This run uses the ASAP7 PDK with modified .lib files. The gates' delay, capacitance and power values were changed, so the results differ from those of the original ASAP7. The other PDK files (.lef, .gds, wire RC) are unchanged.

## config.mk

```make
export PLATFORM = asap7
export DESIGN_NAME = cfg_chain_loader
export DESIGN_NICKNAME = d
export VERILOG_FILES = /design/src/rtl/cfg_pkg.sv /design/src/rtl/cfg_word_serializer.sv /design/src/rtl/cfg_chain_loader.sv
export SDC_FILE = /design/constraint.sdc
export NUM_CORES = 1
export LEC_CHECK = 0
export BUFFER_PORTS_ARGS = -buffer_cell BUFx4_ASAP7_75t_R
export CAP_MARGIN = 20
export CORE_ASPECT_RATIO = 1.2
export CORE_MARGIN = 1
export CORE_UTILIZATION = 63
export CORNER = WC
export CTS_BUF_LIST = BUFx2_ASAP7_75t_R
export DETAILED_ROUTE_END_ITERATION = 12
export GPL_ROUTABILITY_DRIVEN = 0
export PLACE_DENSITY = 0.85
export SLEW_MARGIN = 25
export SYNTH_ARGS = -nofsm -noshare
export SYNTH_HDL_FRONTEND = slang
export SYNTH_SLANG_ARGS = --single-unit
export WC_NLDM_LIB_FILES = /design/modified/asap7sc7p5t_AO_RVT_SS_nldm_211120.lib /design/modified/asap7sc7p5t_INVBUF_RVT_SS_nldm_220122.lib /design/modified/asap7sc7p5t_OA_RVT_SS_nldm_211120.lib /design/modified/asap7sc7p5t_SIMPLE_RVT_SS_nldm_211120.lib /design/modified/asap7sc7p5t_SEQ_RVT_SS_nldm_220123.lib
```

## constraint.sdc

```tcl
# times in ps, capacitances in fF
create_clock -name prog_clk -period 705 [get_ports prog_clk]
set_input_delay 35.25 -clock prog_clk [delete_from_list [all_inputs] [get_ports prog_clk]]
set_output_delay 35.25 -clock prog_clk [all_outputs]
set_load 10 [all_outputs]
```

## src/rtl/cfg_pkg.sv

```systemverilog
// Shared types and CRC helper for the configuration chain loader.
package cfg_pkg;

    localparam int          CFG_WORD_W = 32;
    localparam logic [15:0] CRC16_POLY = 16'h1021;

    typedef enum logic [1:0] {
        IDLE = 2'd0,
        LOAD = 2'd1,
        CRC  = 2'd2,
        DONE = 2'd3
    } cfg_state_t;

    // One bit of CRC-16-CCITT, MSB-first, non-reflected.
    function automatic logic [15:0] crc16_bit(input logic [15:0] crc, input logic in_bit);
        logic fb;
        fb = crc[15] ^ in_bit;
        return {crc[14:0], 1'b0} ^ (fb ? CRC16_POLY : 16'h0000);
    endfunction

endpackage

```

## src/rtl/cfg_word_serializer.sv

```systemverilog
// Shift register plus one-word prefetch; turns accepted stream words into an MSB-first bit stream.
module cfg_word_serializer
    import cfg_pkg::*;
(
    input  logic                  prog_clk,
    input  logic                  prog_rst,
    input  logic                  fetch_en,
    input  logic                  flush,
    input  logic [CFG_WORD_W-1:0] s_data,
    input  logic                  s_valid,
    output logic                  s_ready,
    output logic                  bit_valid,
    output logic                  bit_value
);

    localparam int MSB = CFG_WORD_W - 1;

    logic [CFG_WORD_W-1:0] sr;
    logic [CFG_WORD_W-1:0] pf;
    logic                  sr_valid;
    logic                  pf_valid;
    logic [4:0]            sr_idx;
    logic                  out_bit;
    logic                  sr_last;
    logic                  sr_free;
    logic                  take;

    assign sr_last   = sr_valid && (sr_idx == 5'd31);
    assign sr_free   = !sr_valid || sr_last;
    assign s_ready   = fetch_en && !pf_valid;
    assign take      = s_ready && s_valid;
    assign bit_valid = sr_valid;
    assign bit_value = out_bit;

    // out_bit tracks sr[MSB] whenever sr is valid and holds its value across stalls.
    always_ff @(posedge prog_clk or posedge prog_rst) begin
        if (prog_rst) begin
            sr       <= '0;
            pf       <= '0;
            sr_valid <= 1'b0;
            pf_valid <= 1'b0;
            sr_idx   <= '0;
            out_bit  <= 1'b0;
        end else if (flush) begin
            sr_valid <= 1'b0;
            pf_valid <= 1'b0;
            sr_idx   <= '0;
        end else begin
            if (sr_free && pf_valid) begin
                sr       <= pf;
                sr_valid <= 1'b1;
                sr_idx   <= '0;
                out_bit  <= pf[MSB];
                pf_valid <= 1'b0;
            end else if (sr_valid) begin
                sr     <= {sr[MSB-1:0], 1'b0};
                sr_idx <= sr_idx + 5'd1;
                if (sr_last) begin
                    sr_valid <= 1'b0;
                end else begin
                    out_bit <= sr[MSB-1];
                end
            end
            if (take) begin
                pf       <= s_data;
                pf_valid <= 1'b1;
            end
        end
    end

endmodule

```

## src/rtl/cfg_chain_loader.sv

```systemverilog
// Streams a configuration bitstream into a fabric row's scan chain, then checks a trailing CRC-16 word.
//   state | meaning
//   IDLE  | waiting for start
//   LOAD  | fetching words and shifting CHAIN_LEN bits into the row
//   CRC   | waiting for the trailing CRC word
//   DONE  | one-cycle completion, done=1
module cfg_chain_loader
    import cfg_pkg::*;
#(
    parameter int          CHAIN_LEN = 512,
    parameter int          WORD_W    = 32,
    parameter logic [15:0] CRC_INIT  = 16'hFFFF
) (
    input  logic              prog_clk,
    input  logic              prog_rst,
    input  logic              start,
    input  logic              abort,
    input  logic [WORD_W-1:0] s_data,
    input  logic              s_valid,
    output logic              s_ready,
    output logic              prog_out,
    output logic              prog_en,
    output logic              busy,
    output logic              done,
    output logic              crc_err,
    output logic [15:0]       bit_count
);

    localparam int          N_WORDS    = (CHAIN_LEN + WORD_W - 1) / WORD_W;
    localparam logic [11:0] WORDS_INIT = 12'(N_WORDS);
    localparam logic [15:0] CHAIN_END  = 16'(CHAIN_LEN);
    localparam logic [15:0] LAST_BIT   = 16'(CHAIN_LEN - 1);

    if (WORD_W != CFG_WORD_W) begin : g_word_w_chk
        $error("cfg_chain_loader: WORD_W must be %0d", CFG_WORD_W);
    end
    if (CHAIN_LEN < 1 || CHAIN_LEN > 65535) begin : g_chain_len_chk
        $error("cfg_chain_loader: CHAIN_LEN out of range 1..65535");
    end

    cfg_state_t  state;
    logic [11:0] words_left;
    logic [15:0] crc;
    logic        ser_ready;
    logic        bit_valid;
    logic        bit_value;
    logic        fetch_en;
    logic        shift;
    logic        last_shift;
    logic        flush;
    logic        take;

    // words_left counts down the words still to fetch; fetching stops at zero.
    assign fetch_en   = (state == LOAD) && (words_left != 12'd0);
    assign shift      = (state == LOAD) && bit_valid && (bit_count != CHAIN_END);
    assign last_shift = shift && (bit_count == LAST_BIT);
    assign flush      = (state == LOAD) && (abort || last_shift);
    assign take       = ser_ready && s_valid;
    assign s_ready    = ser_ready || (state == CRC);
    assign prog_en    = bit_valid;
    assign prog_out   = bit_value;

    cfg_word_serializer u_ser (
        .prog_clk  (prog_clk),
        .prog_rst  (prog_rst),
        .fetch_en  (fetch_en),
        .flush     (flush),
        .s_data    (s_data),
        .s_valid   (s_valid),
        .s_ready   (ser_ready),
        .bit_valid (bit_valid),
        .bit_value (bit_value)
    );

    always_ff @(posedge prog_clk or posedge prog_rst) begin
        if (prog_rst) begin
            state      <= IDLE;
            words_left <= '0;
            crc        <= CRC_INIT;
            crc_err    <= 1'b0;
            done       <= 1'b0;
            busy       <= 1'b0;
            bit_count  <= '0;
        end else begin
            done <= 1'b0;
            case (state)
                IDLE, DONE: begin
                    if (start) begin
                        state      <= LOAD;
                        busy       <= 1'b1;
                        bit_count  <= '0;
                        crc_err    <= 1'b0;
                        crc        <= CRC_INIT;
                        words_left <= WORDS_INIT;
                    end else begin
                        state <= IDLE;
                    end
                end
                LOAD: begin
                    if (abort) begin
                        state <= IDLE;
                        busy  <= 1'b0;
                    end else begin
                        if (take) begin
                            words_left <= words_left - 12'd1;
                        end
                        if (shift) begin
                            bit_count <= bit_count + 16'd1;
                            crc       <= crc16_bit(crc, bit_value);
                        end
                        if (last_shift) begin
                            state <= CRC;
                        end
                    end
                end
                CRC: begin
                    if (abort) begin
                        state <= IDLE;
                        busy  <= 1'b0;
                    end else if (s_valid) begin
                        crc_err <= (s_data[15:0] != crc);
                        state   <= DONE;
                        done    <= 1'b1;
                        busy    <= 1'b0;
                    end
                end
                default: begin
                    state <= IDLE;
                    busy  <= 1'b0;
                end
            endcase
        end
    end

endmodule

```

## asap7_excerpts/config.mk

```make
# Some lines of asap7/config.mk
# A value set with ?= is a default, which the design's own settings replace.
export DONT_USE_CELLS          = *x1p*_ASAP7* *xp*_ASAP7*
export DONT_USE_CELLS          += SDF* ICG*
export IO_PLACER_H             ?= M4
export IO_PLACER_V             ?= M5
export PLACE_DENSITY ?= 0.60
export MIN_ROUTING_LAYER       ?= M2
export MIN_CLK_ROUTING_LAYER   ?= M4
export MAX_ROUTING_LAYER       ?= M7
```

## asap7_excerpts/tech.lef

```lef
# Some lines of asap7/lef/asap7_tech_1x_201209.lef
LAYER M2
  TYPE ROUTING ;
  DIRECTION HORIZONTAL ;
  WIDTH 0.018 ;
  PITCH 0.045 0.036 ;
END M2
LAYER M3
  TYPE ROUTING ;
  DIRECTION VERTICAL ;
  PITCH 0.036 ;
  WIDTH 0.018 ;
END M3
LAYER M4
  TYPE ROUTING ;
  DIRECTION HORIZONTAL ;
  PITCH 0.048 ;
  WIDTH 0.024 ;
END M4
LAYER M5
  TYPE ROUTING ;
  DIRECTION VERTICAL ;
  PITCH 0.048 ;
  WIDTH 0.024 ;
END M5
LAYER M6
  TYPE ROUTING ;
  DIRECTION HORIZONTAL ;
  PITCH 0.064 ;
  WIDTH 0.032 ;
END M6
LAYER M7
  TYPE ROUTING ;
  DIRECTION VERTICAL ;
  PITCH 0.064 ;
  WIDTH 0.032 ;
  TYPE ROUTING ;
  DIRECTION VERTICAL ;
END M7
# Some lines of asap7/lef/asap7sc7p5t_28_R_1x_220121a.lef
SITE asap7sc7p5t
  CLASS CORE ;
  SIZE 0.054 BY 0.270 ;
END asap7sc7p5t
```

## asap7_excerpts/setRC.tcl

```tcl
# Some lines of asap7/setRC.tcl
# kohm/um and fF/um, for estimates until the routed wires are extracted.
set_layer_rc -layer M2 -resistance 4.62311E-02 -capacitance 1.84542E-01
set_layer_rc -layer M3 -resistance 3.63251E-02 -capacitance 1.53955E-01
set_layer_rc -layer M4 -resistance 2.03083E-02 -capacitance 1.89434E-01
set_layer_rc -layer M5 -resistance 1.93005E-02 -capacitance 1.71593E-01
set_layer_rc -layer M6 -resistance 1.18619E-02 -capacitance 1.76146E-01
set_layer_rc -layer M7 -resistance 1.25311E-02 -capacitance 1.47030E-01
set_wire_rc -signal -resistance 3.23151E-02 -capacitance 1.73323E-01
set_wire_rc -clock -resistance 5.13971E-02 -capacitance 1.44549E-01
```

## asap7_excerpts/modified/cells.lib

```liberty
/* modified .lib: these are not the original PDK's values */
/* Excerpt of the modified library that the flow read. Cells: for some kinds of gate, the type with
   the most total area after synthesis of run 1. Some cells of the worst setup path after layout of
   run 1 are included. Some of that path's arcs have their delay table, with only the index points
   near the path's slews and loads. Where several tables fit an arc's edges, the slowest sets its
   delay; tables that set no delay on this path are left out. Further tables are examples, with
   their first few index points only. Units and nominal conditions, the same in each file, are given
   once. Other cells, attributes and tables are omitted. */
/* /design/modified/asap7sc7p5t_AO_RVT_SS_nldm_211120.lib (modified) */
library (asap7sc7p5t_AO_RVT_SS_nldm_211120) {
  delay_model : table_lookup;
  capacitive_load_unit (1,ff);
  leakage_power_unit : "1pW";
  time_unit : "1ps";
  voltage_unit : "1V";
  input_threshold_pct_fall : 50;
  input_threshold_pct_rise : 50;
  nom_voltage : 0.63;
  output_threshold_pct_fall : 50;
  output_threshold_pct_rise : 50;
  slew_lower_threshold_pct_fall : 10;
  slew_lower_threshold_pct_rise : 10;
  slew_upper_threshold_pct_fall : 90;
  slew_upper_threshold_pct_rise : 90;
  lu_table_template (delay_template_7x7_x1) {
    variable_1 : input_net_transition;
    variable_2 : total_output_net_capacitance;
  }
  power_lut_template (power_template_7x7_x1) {
    variable_1 : input_transition_time;
    variable_2 : total_output_net_capacitance;
  }
  cell (AO211x2_ASAP7_75t_R) {
    area : 0.23328;
    pin (Y) {
      direction : output;
      function : "(A1 * A2) + (B) + (C)";
      timing () {
        related_pin : "C";
        timing_sense : positive_unate;
        timing_type : combinational;
        when : "(A1 * !A2 * !B)";
        cell_rise (delay_template_7x7_x1) {
          index_1 ("80, 160");
          index_2 ("1.44, 2.88");
          values ( \
            "50.9899, 56.4732", \
            "67.267, 73.2195" \
          );
        }
      }
    }
    pin (A1) {
      direction : input;
      capacitance : 0.851979;
      rise_capacitance : 0.842827;
      fall_capacitance : 0.851979;
    }
    pin (A2) {
      direction : input;
      capacitance : 0.801918;
      rise_capacitance : 0.797363;
      fall_capacitance : 0.801918;
    }
    pin (B) {
      direction : input;
      capacitance : 0.775682;
      rise_capacitance : 0.767108;
      fall_capacitance : 0.775682;
    }
    pin (C) {
      direction : input;
      capacitance : 0.815806;
      rise_capacitance : 0.815806;
      fall_capacitance : 0.813719;
    }
  }
  cell (AO21x2_ASAP7_75t_R) {
    area : 0.10206;
    pin (Y) {
      direction : output;
      function : "(A1 * A2) + (B)";
      timing () {
        related_pin : "A1";
        timing_sense : positive_unate;
        timing_type : combinational;
        cell_rise (delay_template_7x7_x1) {
          index_1 ("80, 160");
          index_2 ("1.44, 2.88, 5.76");
          values ( \
            "42.5206, 47.9958, 57.4718", \
            "52.861, 58.6263, 68.3638" \
          );
        }
      }
    }
    pin (A1) {
      direction : input;
      capacitance : 0.520103;
      rise_capacitance : 0.520103;
      fall_capacitance : 0.513104;
    }
    pin (A2) {
      direction : input;
      capacitance : 0.534983;
      rise_capacitance : 0.534983;
      fall_capacitance : 0.534878;
    }
    pin (B) {
      direction : input;
      capacitance : 0.535591;
      rise_capacitance : 0.531799;
      fall_capacitance : 0.535591;
    }
  }
  cell (AOI21x1_ASAP7_75t_R) {
    area : 0.11664;
    leakage_power () {
      value : 1320.4;
    }
    pin (Y) {
      direction : output;
      function : "(!A1 * !B) + (!A2 * !B)";
      internal_power () {
        related_pin : "B";
        when : "(!A1 * !A2)";
        rise_power (power_template_7x7_x1) {
          index_1 ("5, 10, 20");
          index_2 ("0.36, 0.72");
          values ( \
            "0.198645, 0.201078", \
            "0.195222, 0.196512", \
            "0.191271, 0.192541" \
          );
        }
      }
    }
    pin (A1) {
      direction : input;
      capacitance : 1.03974;
      rise_capacitance : 1.03102;
      fall_capacitance : 1.03974;
    }
    pin (A2) {
      direction : input;
      capacitance : 0.894206;
      rise_capacitance : 0.894206;
      fall_capacitance : 0.891934;
    }
    pin (B) {
      direction : input;
      capacitance : 1.07701;
      rise_capacitance : 1.07701;
      fall_capacitance : 1.07488;
    }
  }
}
/* /design/modified/asap7sc7p5t_INVBUF_RVT_SS_nldm_220122.lib (modified) */
library (asap7sc7p5t_INVBUF_RVT_SS_nldm_211120) {
  lu_table_template (delay_template_7x7_x1) {
    variable_1 : input_net_transition;
    variable_2 : total_output_net_capacitance;
  }
  power_lut_template (power_template_7x7_x1) {
    variable_1 : input_transition_time;
    variable_2 : total_output_net_capacitance;
  }
  cell (BUFx2_ASAP7_75t_R) {
    area : 0.0729;
    leakage_power () {
      value : 2432.81;
    }
    pin (Y) {
      direction : output;
      function : "A";
      timing () {
        related_pin : "A";
        timing_sense : positive_unate;
        timing_type : combinational;
        cell_rise (delay_template_7x7_x1) {
          index_1 ("160, 320");
          index_2 ("11.52, 23.04, 46.08");
          values ( \
            "56.3078, 78.0676, 121.536", \
            "68.1108, 89.8894, 133.571" \
          );
        }
      }
      internal_power () {
        related_pin : "A";
        rise_power (power_template_7x7_x1) {
          index_1 ("5, 10, 20");
          index_2 ("1.44, 2.88, 5.76");
          values ( \
            "0.194446, 0.203303, 0.210234", \
            "0.191758, 0.200318, 0.207323", \
            "0.185844, 0.193097, 0.200493" \
          );
        }
      }
    }
    pin (A) {
      direction : input;
      capacitance : 0.541955;
      rise_capacitance : 0.541955;
      fall_capacitance : 0.541821;
    }
  }
  cell (INVx1_ASAP7_75t_R) {
    area : 0.04374;
    leakage_power () {
      value : 1053.67;
    }
    pin (Y) {
      direction : output;
      function : "!A";
      timing () {
        related_pin : "A";
        timing_sense : negative_unate;
        timing_type : combinational;
        cell_fall (delay_template_7x7_x1) {
          index_1 ("80, 160");
          index_2 ("0.72, 1.44, 2.88, 5.76");
          values ( \
            "12.5968, 16.7725, 22.8945, 31.8989", \
            "17.0462, 22.8123, 31.248, 44.0295" \
          );
        }
      }
    }
    pin (A) {
      direction : input;
      capacitance : 0.463013;
      rise_capacitance : 0.463013;
      fall_capacitance : 0.46249;
    }
  }
}
/* /design/modified/asap7sc7p5t_OA_RVT_SS_nldm_211120.lib (modified) */
library (asap7sc7p5t_OA_RVT_SS_nldm_211120) {
  lu_table_template (delay_template_7x7_x1) {
    variable_1 : input_net_transition;
    variable_2 : total_output_net_capacitance;
  }
  cell (OA211x2_ASAP7_75t_R) {
    area : 0.11664;
    pin (Y) {
      direction : output;
      function : "(A1 * B * C) + (A2 * B * C)";
      timing () {
        related_pin : "A2";
        timing_sense : positive_unate;
        timing_type : combinational;
        cell_rise (delay_template_7x7_x1) {
          index_1 ("10, 20");
          index_2 ("23.04, 46.08");
          values ( \
            "84.5993, 140", \
            "86.7788, 142.188" \
          );
        }
      }
    }
    pin (A1) {
      direction : input;
      capacitance : 0.321288;
      rise_capacitance : 0.319538;
      fall_capacitance : 0.321288;
    }
    pin (A2) {
      direction : input;
      capacitance : 0.341796;
      rise_capacitance : 0.341796;
      fall_capacitance : 0.341477;
    }
    pin (B) {
      direction : input;
      capacitance : 0.259109;
      rise_capacitance : 0.259109;
      fall_capacitance : 0.255554;
    }
    pin (C) {
      direction : input;
      capacitance : 0.266361;
      rise_capacitance : 0.266361;
      fall_capacitance : 0.261471;
    }
  }
  cell (OA21x2_ASAP7_75t_R) {
    area : 0.10206;
    leakage_power () {
      value : 1771.93;
    }
    pin (Y) {
      direction : output;
      function : "(A1 * B) + (A2 * B)";
    }
    pin (A1) {
      direction : input;
      capacitance : 0.364234;
      rise_capacitance : 0.360915;
      fall_capacitance : 0.364234;
    }
    pin (A2) {
      direction : input;
      capacitance : 0.385476;
      rise_capacitance : 0.385476;
      fall_capacitance : 0.384923;
    }
    pin (B) {
      direction : input;
      capacitance : 0.377442;
      rise_capacitance : 0.377442;
      fall_capacitance : 0.373138;
    }
  }
}
/* /design/modified/asap7sc7p5t_SIMPLE_RVT_SS_nldm_211120.lib (modified) */
library (asap7sc7p5t_SIMPLE_RVT_SS_nldm_211120) {
  lu_table_template (delay_template_7x7_x1) {
    variable_1 : input_net_transition;
    variable_2 : total_output_net_capacitance;
  }
  cell (AND2x2_ASAP7_75t_R) {
    area : 0.08748;
    leakage_power () {
      value : 3184.43;
    }
    pin (Y) {
      direction : output;
      function : "(A * B)";
      timing () {
        related_pin : "A";
        timing_sense : positive_unate;
        timing_type : combinational;
        cell_rise (delay_template_7x7_x1) {
          index_1 ("5, 10");
          index_2 ("1.44, 2.88, 5.76");
          values ( \
            "16.7156, 20.0673, 25.9706", \
            "17.558, 20.908, 26.8154" \
          );
        }
      }
    }
    pin (A) {
      direction : input;
      capacitance : 0.357997;
      rise_capacitance : 0.357997;
      fall_capacitance : 0.349723;
    }
    pin (B) {
      direction : input;
      capacitance : 0.39231;
      rise_capacitance : 0.39191;
      fall_capacitance : 0.39231;
    }
  }
  cell (NAND2x1_ASAP7_75t_R) {
    area : 0.08748;
    leakage_power () {
      value : 1009.7;
    }
    pin (Y) {
      direction : output;
      function : "(!A) + (!B)";
      timing () {
        related_pin : "B";
        timing_sense : negative_unate;
        timing_type : combinational;
        cell_rise (delay_template_7x7_x1) {
          index_1 ("20, 40");
          index_2 ("11.52, 23.04");
          values ( \
            "53.3359, 98.2399", \
            "57.711, 102.683" \
          );
        }
      }
    }
    pin (A) {
      direction : input;
      capacitance : 0.749168;
      rise_capacitance : 0.749168;
      fall_capacitance : 0.72286;
    }
    pin (B) {
      direction : input;
      capacitance : 0.7488;
      rise_capacitance : 0.748725;
      fall_capacitance : 0.7488;
    }
  }
  cell (NOR2x1_ASAP7_75t_R) {
    area : 0.08748;
    leakage_power () {
      value : 1203.75;
    }
    pin (Y) {
      direction : output;
      function : "(!A * !B)";
      timing () {
        related_pin : "A";
        timing_sense : negative_unate;
        timing_type : combinational;
        cell_rise (delay_template_7x7_x1) {
          index_1 ("5, 10");
          index_2 ("0.72, 1.44");
          values ( \
            "9.4824, 12.6445", \
            "10.5922, 13.7778" \
          );
        }
      }
    }
    pin (A) {
      direction : input;
      capacitance : 0.742762;
      rise_capacitance : 0.721343;
      fall_capacitance : 0.742762;
    }
    pin (B) {
      direction : input;
      capacitance : 0.754967;
      rise_capacitance : 0.754967;
      fall_capacitance : 0.753605;
    }
  }
  cell (OR3x1_ASAP7_75t_R) {
    area : 0.08748;
    leakage_power () {
      value : 1550.24;
    }
    pin (Y) {
      direction : output;
      function : "(A) + (B) + (C)";
      timing () {
        related_pin : "A";
        timing_sense : positive_unate;
        timing_type : combinational;
        cell_rise (delay_template_7x7_x1) {
          index_1 ("5, 10");
          index_2 ("0.72, 1.44");
          values ( \
            "10.3954, 13.029", \
            "11.3378, 13.9843" \
          );
        }
      }
    }
    pin (A) {
      direction : input;
      capacitance : 0.488769;
      rise_capacitance : 0.488769;
      fall_capacitance : 0.488111;
    }
    pin (B) {
      direction : input;
      capacitance : 0.454704;
      rise_capacitance : 0.448835;
      fall_capacitance : 0.454704;
    }
    pin (C) {
      direction : input;
      capacitance : 0.455167;
      rise_capacitance : 0.447216;
      fall_capacitance : 0.455167;
    }
  }
  cell (TIEHIx1_ASAP7_75t_R) {
    area : 0.04374;
    leakage_power () {
      value : 0.981812;
    }
    pin (H) {
      direction : output;
      function : "1";
    }
  }
  cell (XNOR2x2_ASAP7_75t_R) {
    area : 0.16038;
    leakage_power () {
      value : 4427.95;
    }
    pin (Y) {
      direction : output;
      function : "(A * B) + (!A * !B)";
      timing () {
        related_pin : "A";
        timing_sense : positive_unate;
        timing_type : combinational;
        when : "B";
        cell_rise (delay_template_7x7_x1) {
          index_1 ("5, 10");
          index_2 ("1.44, 2.88, 5.76");
          values ( \
            "18.691, 22.1405, 28.1005", \
            "19.4667, 22.9174, 28.878" \
          );
        }
      }
    }
    pin (A) {
      direction : input;
      capacitance : 0.893169;
      rise_capacitance : 0.892363;
      fall_capacitance : 0.893169;
    }
    pin (B) {
      direction : input;
      capacitance : 0.850203;
      rise_capacitance : 0.850203;
      fall_capacitance : 0.765912;
    }
  }
}
/* /design/modified/asap7sc7p5t_SEQ_RVT_SS_nldm_220123.lib (modified) */
library (asap7sc7p5t_SEQ_RVT_SS_nldm_220123) {
  lu_table_template (delay_template_7x7) {
    variable_1 : input_net_transition;
    variable_2 : total_output_net_capacitance;
  }
  power_lut_template (passive_power_template_7x1) {
    variable_1 : input_transition_time;
  }
  cell (DFFASRHQNx1_ASAP7_75t_R) {
    area : 0.37908;
    leakage_power () {
      value : 5445.97;
    }
    pin (QN) {
      direction : output;
      function : "IQN";
      timing () {
        related_pin : "CLK";
        timing_sense : non_unate;
        timing_type : rising_edge;
        cell_rise (delay_template_7x7) {
          index_1 ("10, 20, 40");
          index_2 ("2.88, 5.76, 11.52");
          values ( \
            "94.9221, 116.343, 153.588", \
            "98.5008, 119.922, 157.163", \
            "105.143, 126.572, 163.872" \
          );
        }
      }
    }
    pin (CLK) {
      direction : input;
      capacitance : 0.342846;
      rise_capacitance : 0.342846;
      fall_capacitance : 0.342383;
      internal_power () {
        when : "(!D * !RESETN * !SETN * !QN)";
        rise_power (passive_power_template_7x1) {
          index_1 ("5, 10, 20");
          values ( \
            "0.273826, 0.271798, 0.268586" \
          );
        }
      }
    }
    pin (D) {
      direction : input;
      capacitance : 0.416971;
      rise_capacitance : 0.416971;
      fall_capacitance : 0.412137;
    }
    pin (RESETN) {
      direction : input;
      capacitance : 0.55618;
      rise_capacitance : 0.55618;
      fall_capacitance : 0.553842;
    }
    pin (SETN) {
      direction : input;
      capacitance : 0.810864;
      rise_capacitance : 0.810864;
      fall_capacitance : 0.810461;
    }
    ff (IQN,IQNN) {
      clear : "!SETN";
      clocked_on : "CLK";
      next_state : "!D";
      preset : "!RESETN";
    }
  }
}
```

(results with the modified .lib)
# Cells and area after synthesis of run 1, for the excerpt's cell types
synth_cell_usage:
  columns: ["cell", "n", "total_area_um2"]
  rows:
  - ["DFFASRHQNx1", 120, 45.490]
  - ["BUFx2", 67, 4.884]
  - ["AOI21x1", 40, 4.666]
  - ["OA21x2", 38, 3.878]
  - ["AND2x2", 42, 3.674]
  - ["NAND2x1", 42, 3.674]
  - ["NOR2x1", 42, 3.674]
  - ["XNOR2x2", 22, 3.528]
  - ["AO21x2", 28, 2.858]
  - ["INVx1", 38, 1.662]
  - ["OA211x2", 6, 0.700]
  - ["OR3x1", 8, 0.700]
  - ["AO211x2", 1, 0.233]
  - ["TIEHIx1", 1, 0.044]
  - ["types not in the excerpt (21)", 131, 14.536]
  - ["total", 626, 94.201]

# Slew, load and delay along the final worst setup path of run 1
# With extracted wires. A load is pins plus wire; the timer also models wire resistance, so a delay can differ from the table's value at that load.
layout_launch:
  kind: "reg2reg"
  launch_clock_arrival_ps: 68.2
layout_path_arcs:
  columns: ["cell", "arc", "edge_in_out", "input_wire_delay_ps", "input_slew_ps", "output_load_fF", "cell_delay_ps"]
  rows:
  - ["DFFASRHQNx1", "CLK->QN", "rise->rise", 0.0, 26.3, 5.30, 118.4]
  - ["INVx1", "A->Y", "rise->fall", 0.2, 93.5, 2.71, 23.4]
  - ["NAND2x1", "B->Y", "fall->rise", 0.2, 25.9, 11.62, 53.7]
  - ["AO211x2", "C->Y", "rise->rise", 3.0, 113.6, 0.98, 56.0]
  - ["OA211x2", "A2->Y", "rise->rise", 0.1, 17.5, 25.56, 85.6]
  - ["BUFx2", "A->Y", "rise->rise", 14.1, 160.1, 23.10, 75.6]
  - ["AO21x2", "A1->Y", "rise->rise", 6.6, 109.0, 0.50, 42.6]
layout_path_end:
  arrival_ps: 547.7
  required_ps: 743.7
  path_slack_ps: 196.0

(results with the modified .lib)
==> flow_summary_export.csv, run 1 <==
group,metric,value,unit
critical_path,slowest_stage,"DFFASRHQNx1",
global_routing,grt.total_usage,10.4,%
route,drt-initial-drc-count,196,
global_routing,grt_max_degree,65,
synthesis,syn_inst,626,
critical_path,r2r-start,"state[0]",
placed_design,dp_cells,831,
route,drcViolationCount,0,
run_status,outcome,"finished, final reports clean",
synthesis,ys_seq_elements,120,
critical_path,r2r_slack,196,ps
global_routing,grt_pass1_wl,2.79,mm
sta,setup_viol,0,
sta,post-route-min-period,509,ps
power,ir_drop,3630,uV
floorplanning,rows,49,
sta,fmax,1960,MHz
placed_design,pre_cts_ws,216,ps
sta,hold_violations,0,
floorplanning,io_pins,59,
route,viasPerCell,6.92,
placed_design,place.detailed.hpwl,1.16,mm
layout,drive_gt1_share,37.3,%
clock_network,tritoncts,"done",
synthesis,async_flop_share,100,%
route,detail_route.wl_per_cell,1.88,um
synthesis,synth_area,94.2,um2
global_routing,grt_pass1_vias,5916,
critical_path,worstPathCellList,"INVx1 > NAND2x1 > AO211x2 > OA211x2 > BUFx2 > AO21x2",
clock_network,clock_sinks,120,
floorplanning,die_w,13.2,um
critical_path,rr_endpoint,"u_ser.sr[7]",
sta,tightest_slew,196,ps
floorplanning,die_h,15.4,um
run,max_cap_viol_count,0,
critical_path,crit_type,"reg -> reg",
layout,diodes,0,
sta,fin_hold_ws,9.89,ps
sta,fin_worst_skew,6.17,ps
critical_path,worst-path-max-fanout,35,
floorplanning,start_util,64.0,%
clock_network,clkTransAtPathRegs,26,ps
clock_network,clkLatencyLatePin,69,ps
hold_path,hold_path_class,"in -> async",
layout,nNetsFinal,863,
global_routing,grt_overflow,0,
sta,setup_tns,0,ps
critical_path,r2r_cells,6,
synthesis,ys.flop_type,"DFFASRHQNx1",
critical_path,required,744,ps
floorplanning,core,147,um2
placed_design,place.port_buffers,58,
sta,relSlewSlack,38.8,%
clock_network,cts_setup_buffers,0,
layout,final_cells,937,
route,wl,1.77,mm
clock_network,cts_resized,0,
sta,slew_viol_final,0,
power,powerDensity,6730,nW/um2
route,drt_first_pass_iters,4,
sta,worst_slack,196,ps
synthesis,syn_area_per_cell,0.150,um2
clock_network,root_buffer,"BUFx2",
power,p_leak,1290,nW
critical_path,end_kind,"flop",
layout,syn_to_final_growth,17.2,%
sta,min_period_over_period,72.2,%
floorplanning,die_area,203,um2
clock_network,clockBufferDepth,2,
critical_path,cp-start-kind,"flop",
synthesis,ys_warn_count,1,
critical_path,max_stage_delay,118,ps
synthesis,synth-seq-area-share,48.3,%
sta,rsz0062_at_grt,"no",
route,vias,6486,
critical_path,arrival,548,ps
route,detail-route-antenna-nets,0,
clock_network,cts.htree.levels,4,
synthesis,synth_cell_type_count,35,
clock_network,cts_made_buffers,17,
## stage by stage
| stage | total power [mW] | utilization, % | area [um2] |
|---|---|---|---|
| 3_3_place_gp | 0.641 | 69.6 | 102 |
| 2_1_floorplan | 0.664 | - | 99.4 |
| 6_report | 0.743 | 75.0 | 110 |
| 5_1_grt | 0.767 | 75.0 | 110 |
| 3_5_place_dp | 0.652 | 69.9 | 103 |
| 4_1_cts | 0.736 | 73.4 | 108 |
## critical path, delay by kind of cell, from the launching register on
family          cells  cell delay [ps]
buf+inv             2               99
compound gates      3              184
simple gates        1               54
flops               1              118
## how the worst max path moves through the flow
stage / to / slack, ps / cells past startpoint / from
6_report: u_ser.sr[7] / 196 / 6 / state[0]
5_1_grt: u_ser.sr[2] / 181 / 6 / state[0]
4_1_cts: u_ser.sr[11] / 208 / 6 / state[0]
3_5_place_dp: u_ser.sr[10] / 216 / 6 / state[0]
3_3_place_gp: u_ser.sr[8] / 229 / 6 / state[0]
2_1_floorplan: u_ser.pf[31] / 315 / 9 / bit_count[9]
## cells in the mapped netlist, types with 4 or more instances
| master | number | area [um2] |
|---|---|---|
| OR2x2 | 6 | 0.525 |
| NOR3x1 | 4 | 0.642 |
| BUFx2 | 67 | 4.88 |
| OA211x2 | 6 | 0.700 |
| AO21x1 | 31 | 2.71 |
| AO21x2 | 28 | 2.86 |
| OA21x2 | 38 | 3.88 |
| AND2x2 | 42 | 3.67 |
| DFFASRHQNx1 | 120 | 45.5 |
| NAND2x1 | 42 | 3.67 |
| AOI21x1 | 40 | 4.67 |
| INVx1 | 38 | 1.66 |
| AOI22x1 | 17 | 2.48 |
| AND4x1 | 8 | 0.816 |
| OR5x1 | 6 | 0.700 |
| OR4x1 | 6 | 0.612 |
| OAI21x1 | 15 | 1.75 |
| OR3x1 | 8 | 0.700 |
| AND3x1 | 17 | 1.49 |
| XNOR2x2 | 22 | 3.53 |
| NOR2x1 | 42 | 3.67 |
## power breakdown
group / switching [mW] / total, mW / leakage [nW] / internal, mW
registers: 0.0489 / 0.340 / 391 / 0.291
clock network: 0.0491 / 0.0820 / 37.3 / 0.0328
logic: 0.153 / 0.321 / 862 / 0.168
## routing by layer
| metal | global-route usage [%] | wire length (um) |
|---|---|---|
| M2 | 23.1 | 586 |
| M3 | 21.6 | 948 |
| M4 | 2.76 | 165 |
| M5 | 3.55 | 65 |
| M6 | 0 | 0 |
| M7 | 0 | 0 |
## registers in the layout (all words and copies together), names as in the netlist
signal,count
u_ser.sr,31
u_ser.bit_value,1
bit_count,16
done,1
u_ser.sr_idx,5
crc,16
crc_err,1
u_ser.bit_valid,1
u_ser.pf_valid,1
words_left,12
u_ser.pf,32
busy,1
state,2
## area by class of cell
| type | instances | area, um2 |
|---|---|---|
| timing repair buffer | 138 | 12.0 |
| tie | 120 | 5.25 |
| sequential | 120 | 45.5 |
| inverter | 38 | 1.68 |
| clock buffer | 19 | 1.39 |
| tap | 98 | 2.86 |
| multi-input combinational | 391 | 41.0 |
| clock inverter | 13 | 0.773 |
| fill | 693 | 36.7 |
## logic make-up (layout without fill, tap and decap cells)
family | Yosys count | in the layout | share of synthesized area (%)
buf+inv | 114 | 208 | 8.19
flops | 120 | 120 | 48.3
xor+xnor | 22 | 22 | 3.75
simple gates | 185 | 185 | 18.1
compound gates | 184 | 184 | 21.7
other cells | 1 | 120 | 0.0464
## timing repair
action,4_1_cts,5_1_grt
endpoints found under the hold margin,36,31
hold buffers,42,32
endpoints found under the setup margin,0,0
## layout by cell type, fill, tap and decap left out, types with 2 or more instances in the layout
cell type / netlist / routed
XNOR2x2: 22 / 22
OR3x1: 8 / 8
AOI21x1: 40 / 40
AND3x1: 17 / 17
BUFx2: 67 / 96
INVx2: 0 / 7
AOI22x1: 17 / 17
AO21x1: 31 / 30
TIEHIx1: 1 / 120
AO21x2: 28 / 29
INVx1: 38 / 41
OA21x2: 38 / 38
DFFASRHQNx1: 120 / 120
OR4x1: 6 / 6
AND4x1: 8 / 8
NOR2x1: 42 / 42
OAI21x1: 15 / 15
BUFx4: 0 / 58
OA211x2: 6 / 6
NAND2x1: 42 / 42
BUFx10: 0 / 2
INVx3: 0 / 2
OR2x2: 6 / 6
AND2x2: 42 / 42
OR5x1: 6 / 6
AND5x1: 3 / 3
AO32x1: 3 / 3
NOR3x1: 4 / 4
Note: power is estimated with default switching activity, not from simulation.
==> run 2: changes to the inputs <==
--- a/config.mk
+++ b/config.mk
@@ -9,12 +9,12 @@
 export CAP_MARGIN = 20
 export CORE_ASPECT_RATIO = 1.2
 export CORE_MARGIN = 1
-export CORE_UTILIZATION = 63
+export CORE_UTILIZATION = 62
 export CORNER = WC
 export CTS_BUF_LIST = BUFx2_ASAP7_75t_R
 export DETAILED_ROUTE_END_ITERATION = 12
 export GPL_ROUTABILITY_DRIVEN = 0
-export PLACE_DENSITY = 0.85
+export PLACE_DENSITY = 0.84
 export SLEW_MARGIN = 25
 export SYNTH_ARGS = -nofsm -noshare
 export SYNTH_HDL_FRONTEND = slang
==> constraint.sdc (replaced) <==
# times in ps, capacitances in fF
create_clock -name prog_clk -period 510 [get_ports prog_clk]
set_input_delay 25.5 -clock prog_clk [delete_from_list [all_inputs] [get_ports prog_clk]]
set_output_delay 25.5 -clock prog_clk [all_outputs]
set_load 10 [all_outputs]
(results with the modified .lib)
==> run 2 against run 1 <==
  * Non-clock buffer count grew 3
  * Critical path depth did not move
  * Combinational power up 37%
  * Clock power increased by 37%
  * Cell area stayed put
  * Maximum frequency rose by 19%
  * Global-route usage rose by 0.28 points
  * Worst setup slack got worse by 120 ps
  * Core utilization down 0.36 points
  * Largest cell class unchanged
  * Largest power group unchanged
==> flow_summary_export.csv, run 2 (synthesized netlist as in run 1, its figures left out) <==
group,metric,value,unit
floorplanning,die_area,205,um2
route,detail_route.wl_per_cell,1.84,um
route,vias,6413,
clock_network,clkTransAtPathRegs,24,ps
layout,nNetsFinal,866,
sta,fmax,2330,MHz
power,powerDensity,9250,nW/um2
sta,hold_violations,0,
critical_path,r2r-start,"state[0]",
critical_path,worst-path-max-fanout,65,
clock_network,cts.htree.levels,4,
clock_network,cts_made_buffers,17,
global_routing,grt_max_degree,68,
route,drt-initial-drc-count,162,
critical_path,crit_path_start,"state[0]",
hold_path,hold_path_class,"in -> async",
global_routing,grt_overflow,0,
clock_network,tritoncts,"done",
critical_path,path_depth,6,
route,drcViolationCount,0,
floorplanning,start_util,63.7,%
global_routing,grt_pass1_vias,6075,
route,drt_first_pass_iters,4,
floorplanning,io_pins,59,
critical_path,worstPathCellList,"INVx1 > NAND2x1 > AO211x2 > OA211x2 > BUFx5 > AO21x2",
critical_path,crit_buf_inv,2,
sta,slew_viol_final,0,
power,p_leak,1290,nW
route,viasPerCell,6.82,
global_routing,grt.total_usage,10.7,%
sta,relSlewSlack,28.9,%
critical_path,r2r_slack,81,ps
layout,largest_register,"u_ser.pf",
clock_network,root_buffer,"BUFx2",
sta,setup_viol,0,
critical_path,required,546,ps
layout,largest_reg_flops,32,
layout,diodes,0,
clock_network,clock_sinks,120,
layout,syn_to_final_growth,17.2,%
sta,setup_tns,0,ps
critical_path,cp-start-kind,"flop",
floorplanning,die_w,13.3,um
critical_path,slowest_stage,"DFFASRHQNx1",
floorplanning,rows,49,
power,finalPower,1.02,mW
layout,final_cell_mix,"DFFASRHQNx1, TIEHIx1, BUFx2",
critical_path,critPathTopFamily,"compound AO/OA/AOI/OAI gates",
floorplanning,core,148,um2
critical_path,rr_endpoint,"u_ser.sr[5]",
global_routing,grt_pass1_wl,2.89,mm
placed_design,place.port_buffers,58,
critical_path,arrival,466,ps
sta,min_period_over_period,84.2,%
sta,post-route-min-period,429,ps
sta,tightest_slew,228,ps
run_status,outcome,"finished, final reports clean",
critical_path,crit_path_end,"u_ser.sr[5]",
route,wl,1.73,mm
run,max_cap_viol_count,0,
clock_network,clkLatencyLatePin,68,ps
critical_path,end_kind,"flop",
clock_network,clockBufferDepth,2,
clock_network,cts_resized,0,
critical_path,max_stage_delay,119,ps
critical_path,r2r_cells,6,
floorplanning,die_h,15.5,um
layout,reg_top3,"u_ser.pf: 32 flops, u_ser.sr: 31 flops",
route,detail-route-antenna-nets,0,
sta,rsz0062_at_grt,"no",
placed_design,place.detailed.hpwl,1.17,mm
layout,drive_gt1_share,37.5,%
sta,fin_worst_skew,6.07,ps
critical_path,crit_type,"reg -> reg",
power,ir_drop,5950,uV
## run 2: changes by cell type in the layout (fill, tap and decap cells not counted), sizes merged
cell  before  now
BUF      157  160
## run 2: how the worst min path moves through the flow
stage | from | endpoint | slack [ps] | cells past startpoint
2_1_floorplan | abort | state[1] | 14 | 1
3_3_place_gp | abort | state[1] | 39 | 2
3_5_place_dp | abort | state[1] | 39 | 2
4_1_cts | abort | state[1] | 1 | 5
5_1_grt | s_data[27] | u_ser.pf[27] | 0.09 | 4
6_report | prog_rst | u_ser.pf[27] | 8 | 3
## run 2: per-stage QoR
step                      hold slack, ps  utilization, %  area (um2)  cells  setup WS, ps
final                               7.66            74.7         110    940          80.8
after global placement              38.6            69.5         103    832           107
after global routing              0.0877            74.7         110    940          75.8
after detailed placement            39.5            69.5         103    832          97.6
after CTS                           1.16            74.5         110    936          91.3
after floorplan                     14.1               -        99.4    745           120
## run 2: layer usage
metal / wire, um / up-vias / track usage [%]
M4: 145 / 68 / 2.81
M7: 0 / - / 0
M5: 67 / 2 / 3.55
M1: - / 2367 / -
M3: 927 / 409 / 22.5
M2: 588 / 3567 / 23.4
M6: 0 / 0 / 0
## run 2: area by class of cell
| cell class | count | area [um2] |
|---|---|---|
| Multi-Input combinational cell | 391 | 41.0 |
| Sequential cell | 120 | 45.5 |
| Fill cell | 717 | 37.5 |
| Clock inverter | 13 | 0.773 |
| Clock buffer | 19 | 1.39 |
| Timing Repair Buffer | 141 | 12.0 |
| Inverter | 38 | 1.68 |
| Tap cell | 98 | 2.86 |
| Tie cell | 120 | 5.25 |
## run 2: repair_timing
item	4_1_cts	5_1_grt
hold buffers	72	4
setup endpoints to repair	0	0
endpoints found under the hold margin	38	5
setup buffers	0	0
## run 2: worst register-to-register path, stage by stage (launching register included)
cell and delay [ps]:
DFFASRHQNx1 119, INVx1 24, NAND2x1 56, AO211x2 57, OA211x2 28, BUFx5 40
AO21x2 73
## run 2: where the power goes
part / leakage [nW] / internal (mW) / switching, mW
registers: 391 / 0.402 / 0.0661
clock network: 37.3 / 0.0454 / 0.0667
logic: 857 / 0.230 / 0.211
==> run 3: changes to the inputs <==
==> constraint.sdc (replaced) <==
# times in ps, capacitances in fF
create_clock -name prog_clk -period 440 [get_ports prog_clk]
set_input_delay 22 -clock prog_clk [delete_from_list [all_inputs] [get_ports prog_clk]]
set_output_delay 22 -clock prog_clk [all_outputs]
set_load 10 [all_outputs]
(results with the modified .lib)
==> run 3 against run 2 <==
  * First-iteration DRC count shrank 19%
  * Die area is the same
  * Register-to-register slack lost 37 ps
  * Final cell count increased by 3.8%
  * Global-route usage is 0.31 points lower
  * Clock power increased by 19%
  * Core utilization increased by 2.0 points
==> flow_summary_export.csv, run 3 (synthesized netlist as in run 1, its figures left out) <==
group,metric,value,unit
sta,post-route-min-period,397,ps
critical_path,arrival,434,ps
clock_network,cts_resized,0,
sta,slew_viol_final,0,
floorplanning,die_area,205,um2
route,viasPerCell,6.62,
global_routing,grt.total_usage,10.4,%
power,powerDensity,10600,nW/um2
layout,reg_top3,"u_ser.pf: 32 flops, u_ser.sr: 31 flops",
clock_network,tritoncts,"done",
run,max_cap_viol_count,0,
clock_network,clockBufferDepth,2,
floorplanning,core,148,um2
power,p_int,0.804,mW
layout,final_core_util,76.7,%
global_routing,grt_max_degree,67,
clock_network,cts_made_buffers,17,
critical_path,required,477,ps
global_routing,grt_pass1_wl,2.80,mm
power,power_switching,0.401,mW
layout,final_common_cell,"BUFx2",
layout,syn_to_final_growth,20.4,%
sta,rsz0062_at_grt,"no",
layout,diodes,0,
run_status,outcome,"finished, final reports clean",
layout,final_cell_mix,"BUFx2, DFFASRHQNx1, TIEHIx1",
global_routing,grt_overflow,0,
sta,setup_viol,0,
hold_path,hold_path_class,"in -> async",
layout,fill_cells,698,
clock_network,clkLatencyLatePin,68,ps
layout,largest_reg_flops,32,
floorplanning,die_w,13.3,um
layout,nNetsFinal,902,
placed_design,place.port_buffers,58,
route,wl,1.75,mm
clock_network,cts_setup_buffers,0,
critical_path,end_kind,"flop",
power,power_frac_clock,11.1,%
sta,fin_worst_skew,6.09,ps
floorplanning,die_h,15.5,um
sta,relSlewSlack,29.5,%
route,drt_first_pass_iters,4,
sta,hold_violations,0,
route,detail_route.wl_per_cell,1.79,um
floorplanning,start_util,63.7,%
placed_design,place.detailed.hpwl,1.15,mm
critical_path,cp-start-kind,"flop",
route,drt-initial-drc-count,132,
critical_path,crit_type,"reg -> reg",
power,p_sw_share,33.2,%
route,drcViolationCount,0,
floorplanning,io_pins,59,
sta,setup_tns,0,ps
route,vias,6461,
sta,tightest_slew,226,ps
critical_path,worst-path-max-fanout,28,
power,ir_drop,6080,uV
layout,largest_register,"u_ser.pf",
layout,drive_gt1_share,40.2,%
floorplanning,rows,49,
clock_network,clock_sinks,120,
power,finalPower,1.21,mW
power,pwr-share-comb,44.3,%
power,p_leak,1350,nW
sta,min_period_over_period,90.1,%
clock_network,root_buffer,"BUFx2",
clock_network,clkTransAtPathRegs,25,ps
global_routing,grt_pass1_vias,6072,
route,detail-route-antenna-nets,0,
clock_network,cts.htree.levels,4,
sta,fmax,2520,MHz
power,seqPwrFrac,44.7,%
[run 3: cell types whose count changed in the layout (fill, tap and decap cells not counted), sizes merged]
cell | before | now
BUF | 160 | 198
INV | 51 | 49
[run 3: final cells by class]
| type | count | area, um2 | share of cell area, % |
|---|---|---|---|
| clock buffers | 21 | 1.53 | 1.35 |
| multi-input cells | 391 | 41.0 | 36.1 |
| flip-flops and latches | 120 | 45.5 | 40.1 |
| tie cells | 120 | 5.25 | 4.63 |
| well taps | 98 | 2.86 | 2.52 |
| clock inverters | 11 | 0.671 | 0.592 |
| repair buffers | 177 | 14.9 | 13.2 |
| inverters | 38 | 1.68 | 1.48 |
[run 3: repair_timing]
action,CTS,global route
hold buffers,73,30
hold endpoints to repair,73,30
endpoints found under the setup margin,0,0
[run 3: metal layers]
metal	vias up	track usage (%)	routed length [um]
M1	2439	-	-
M2	3597	22.0	589
M3	359	22.0	941
M4	66	3.11	153
M5	0	3.49	61
M6	0	0	0
M7	-	0	0
[run 3: path summary, 6_finish.rpt]
kind,depth (start not counted),from,slack [ps],to
min in group prog_clk,4,s_data[26],7,u_ser.pf[26]
hold / removal,3,prog_rst,1,u_ser.pf[26]
setup reg to reg,7,bit_count[1],43,u_ser.sr[5]
hold reg to reg,1,words_left[7],68,words_left[7]
setup / recovery,7,bit_count[1],43,u_ser.sr[5]
max in group asynchronous,4,prog_rst,292,u_ser.sr[25]
[run 3: critical path, stage by stage, from the launching register on]
cell and delay, ps:
DFFASRHQNx1 113, OR5x1 55, OR3x1 32, OR4x1 32
OA211x2 58, BUFx6f 31, NOR2x1 14, AO21x2 23
[run 3: metrics by stage]
stage	worst slack [ps]	instances	hold slack, ps	instance area (um2)
2_1_floorplan	50.5	745	10.6	99.4
3_3_place_gp	63.3	841	35.2	104
3_5_place_dp	53.0	841	36.0	104
4_1_cts	46.8	946	1.82	111
5_1_grt	36.7	976	0.469	113
6_report	43.5	976	1.40	113
[run 3: power groups by stage]
stage                     combinational, mW  clock (mW)  sequential [mW]
after detailed placement              0.513           0            0.542
after CTS                             0.526       0.135            0.537
final                                 0.534       0.133            0.538
after global routing                  0.558       0.142            0.544
after global placement                0.502           0            0.541
after floorplan                       0.529           0            0.534
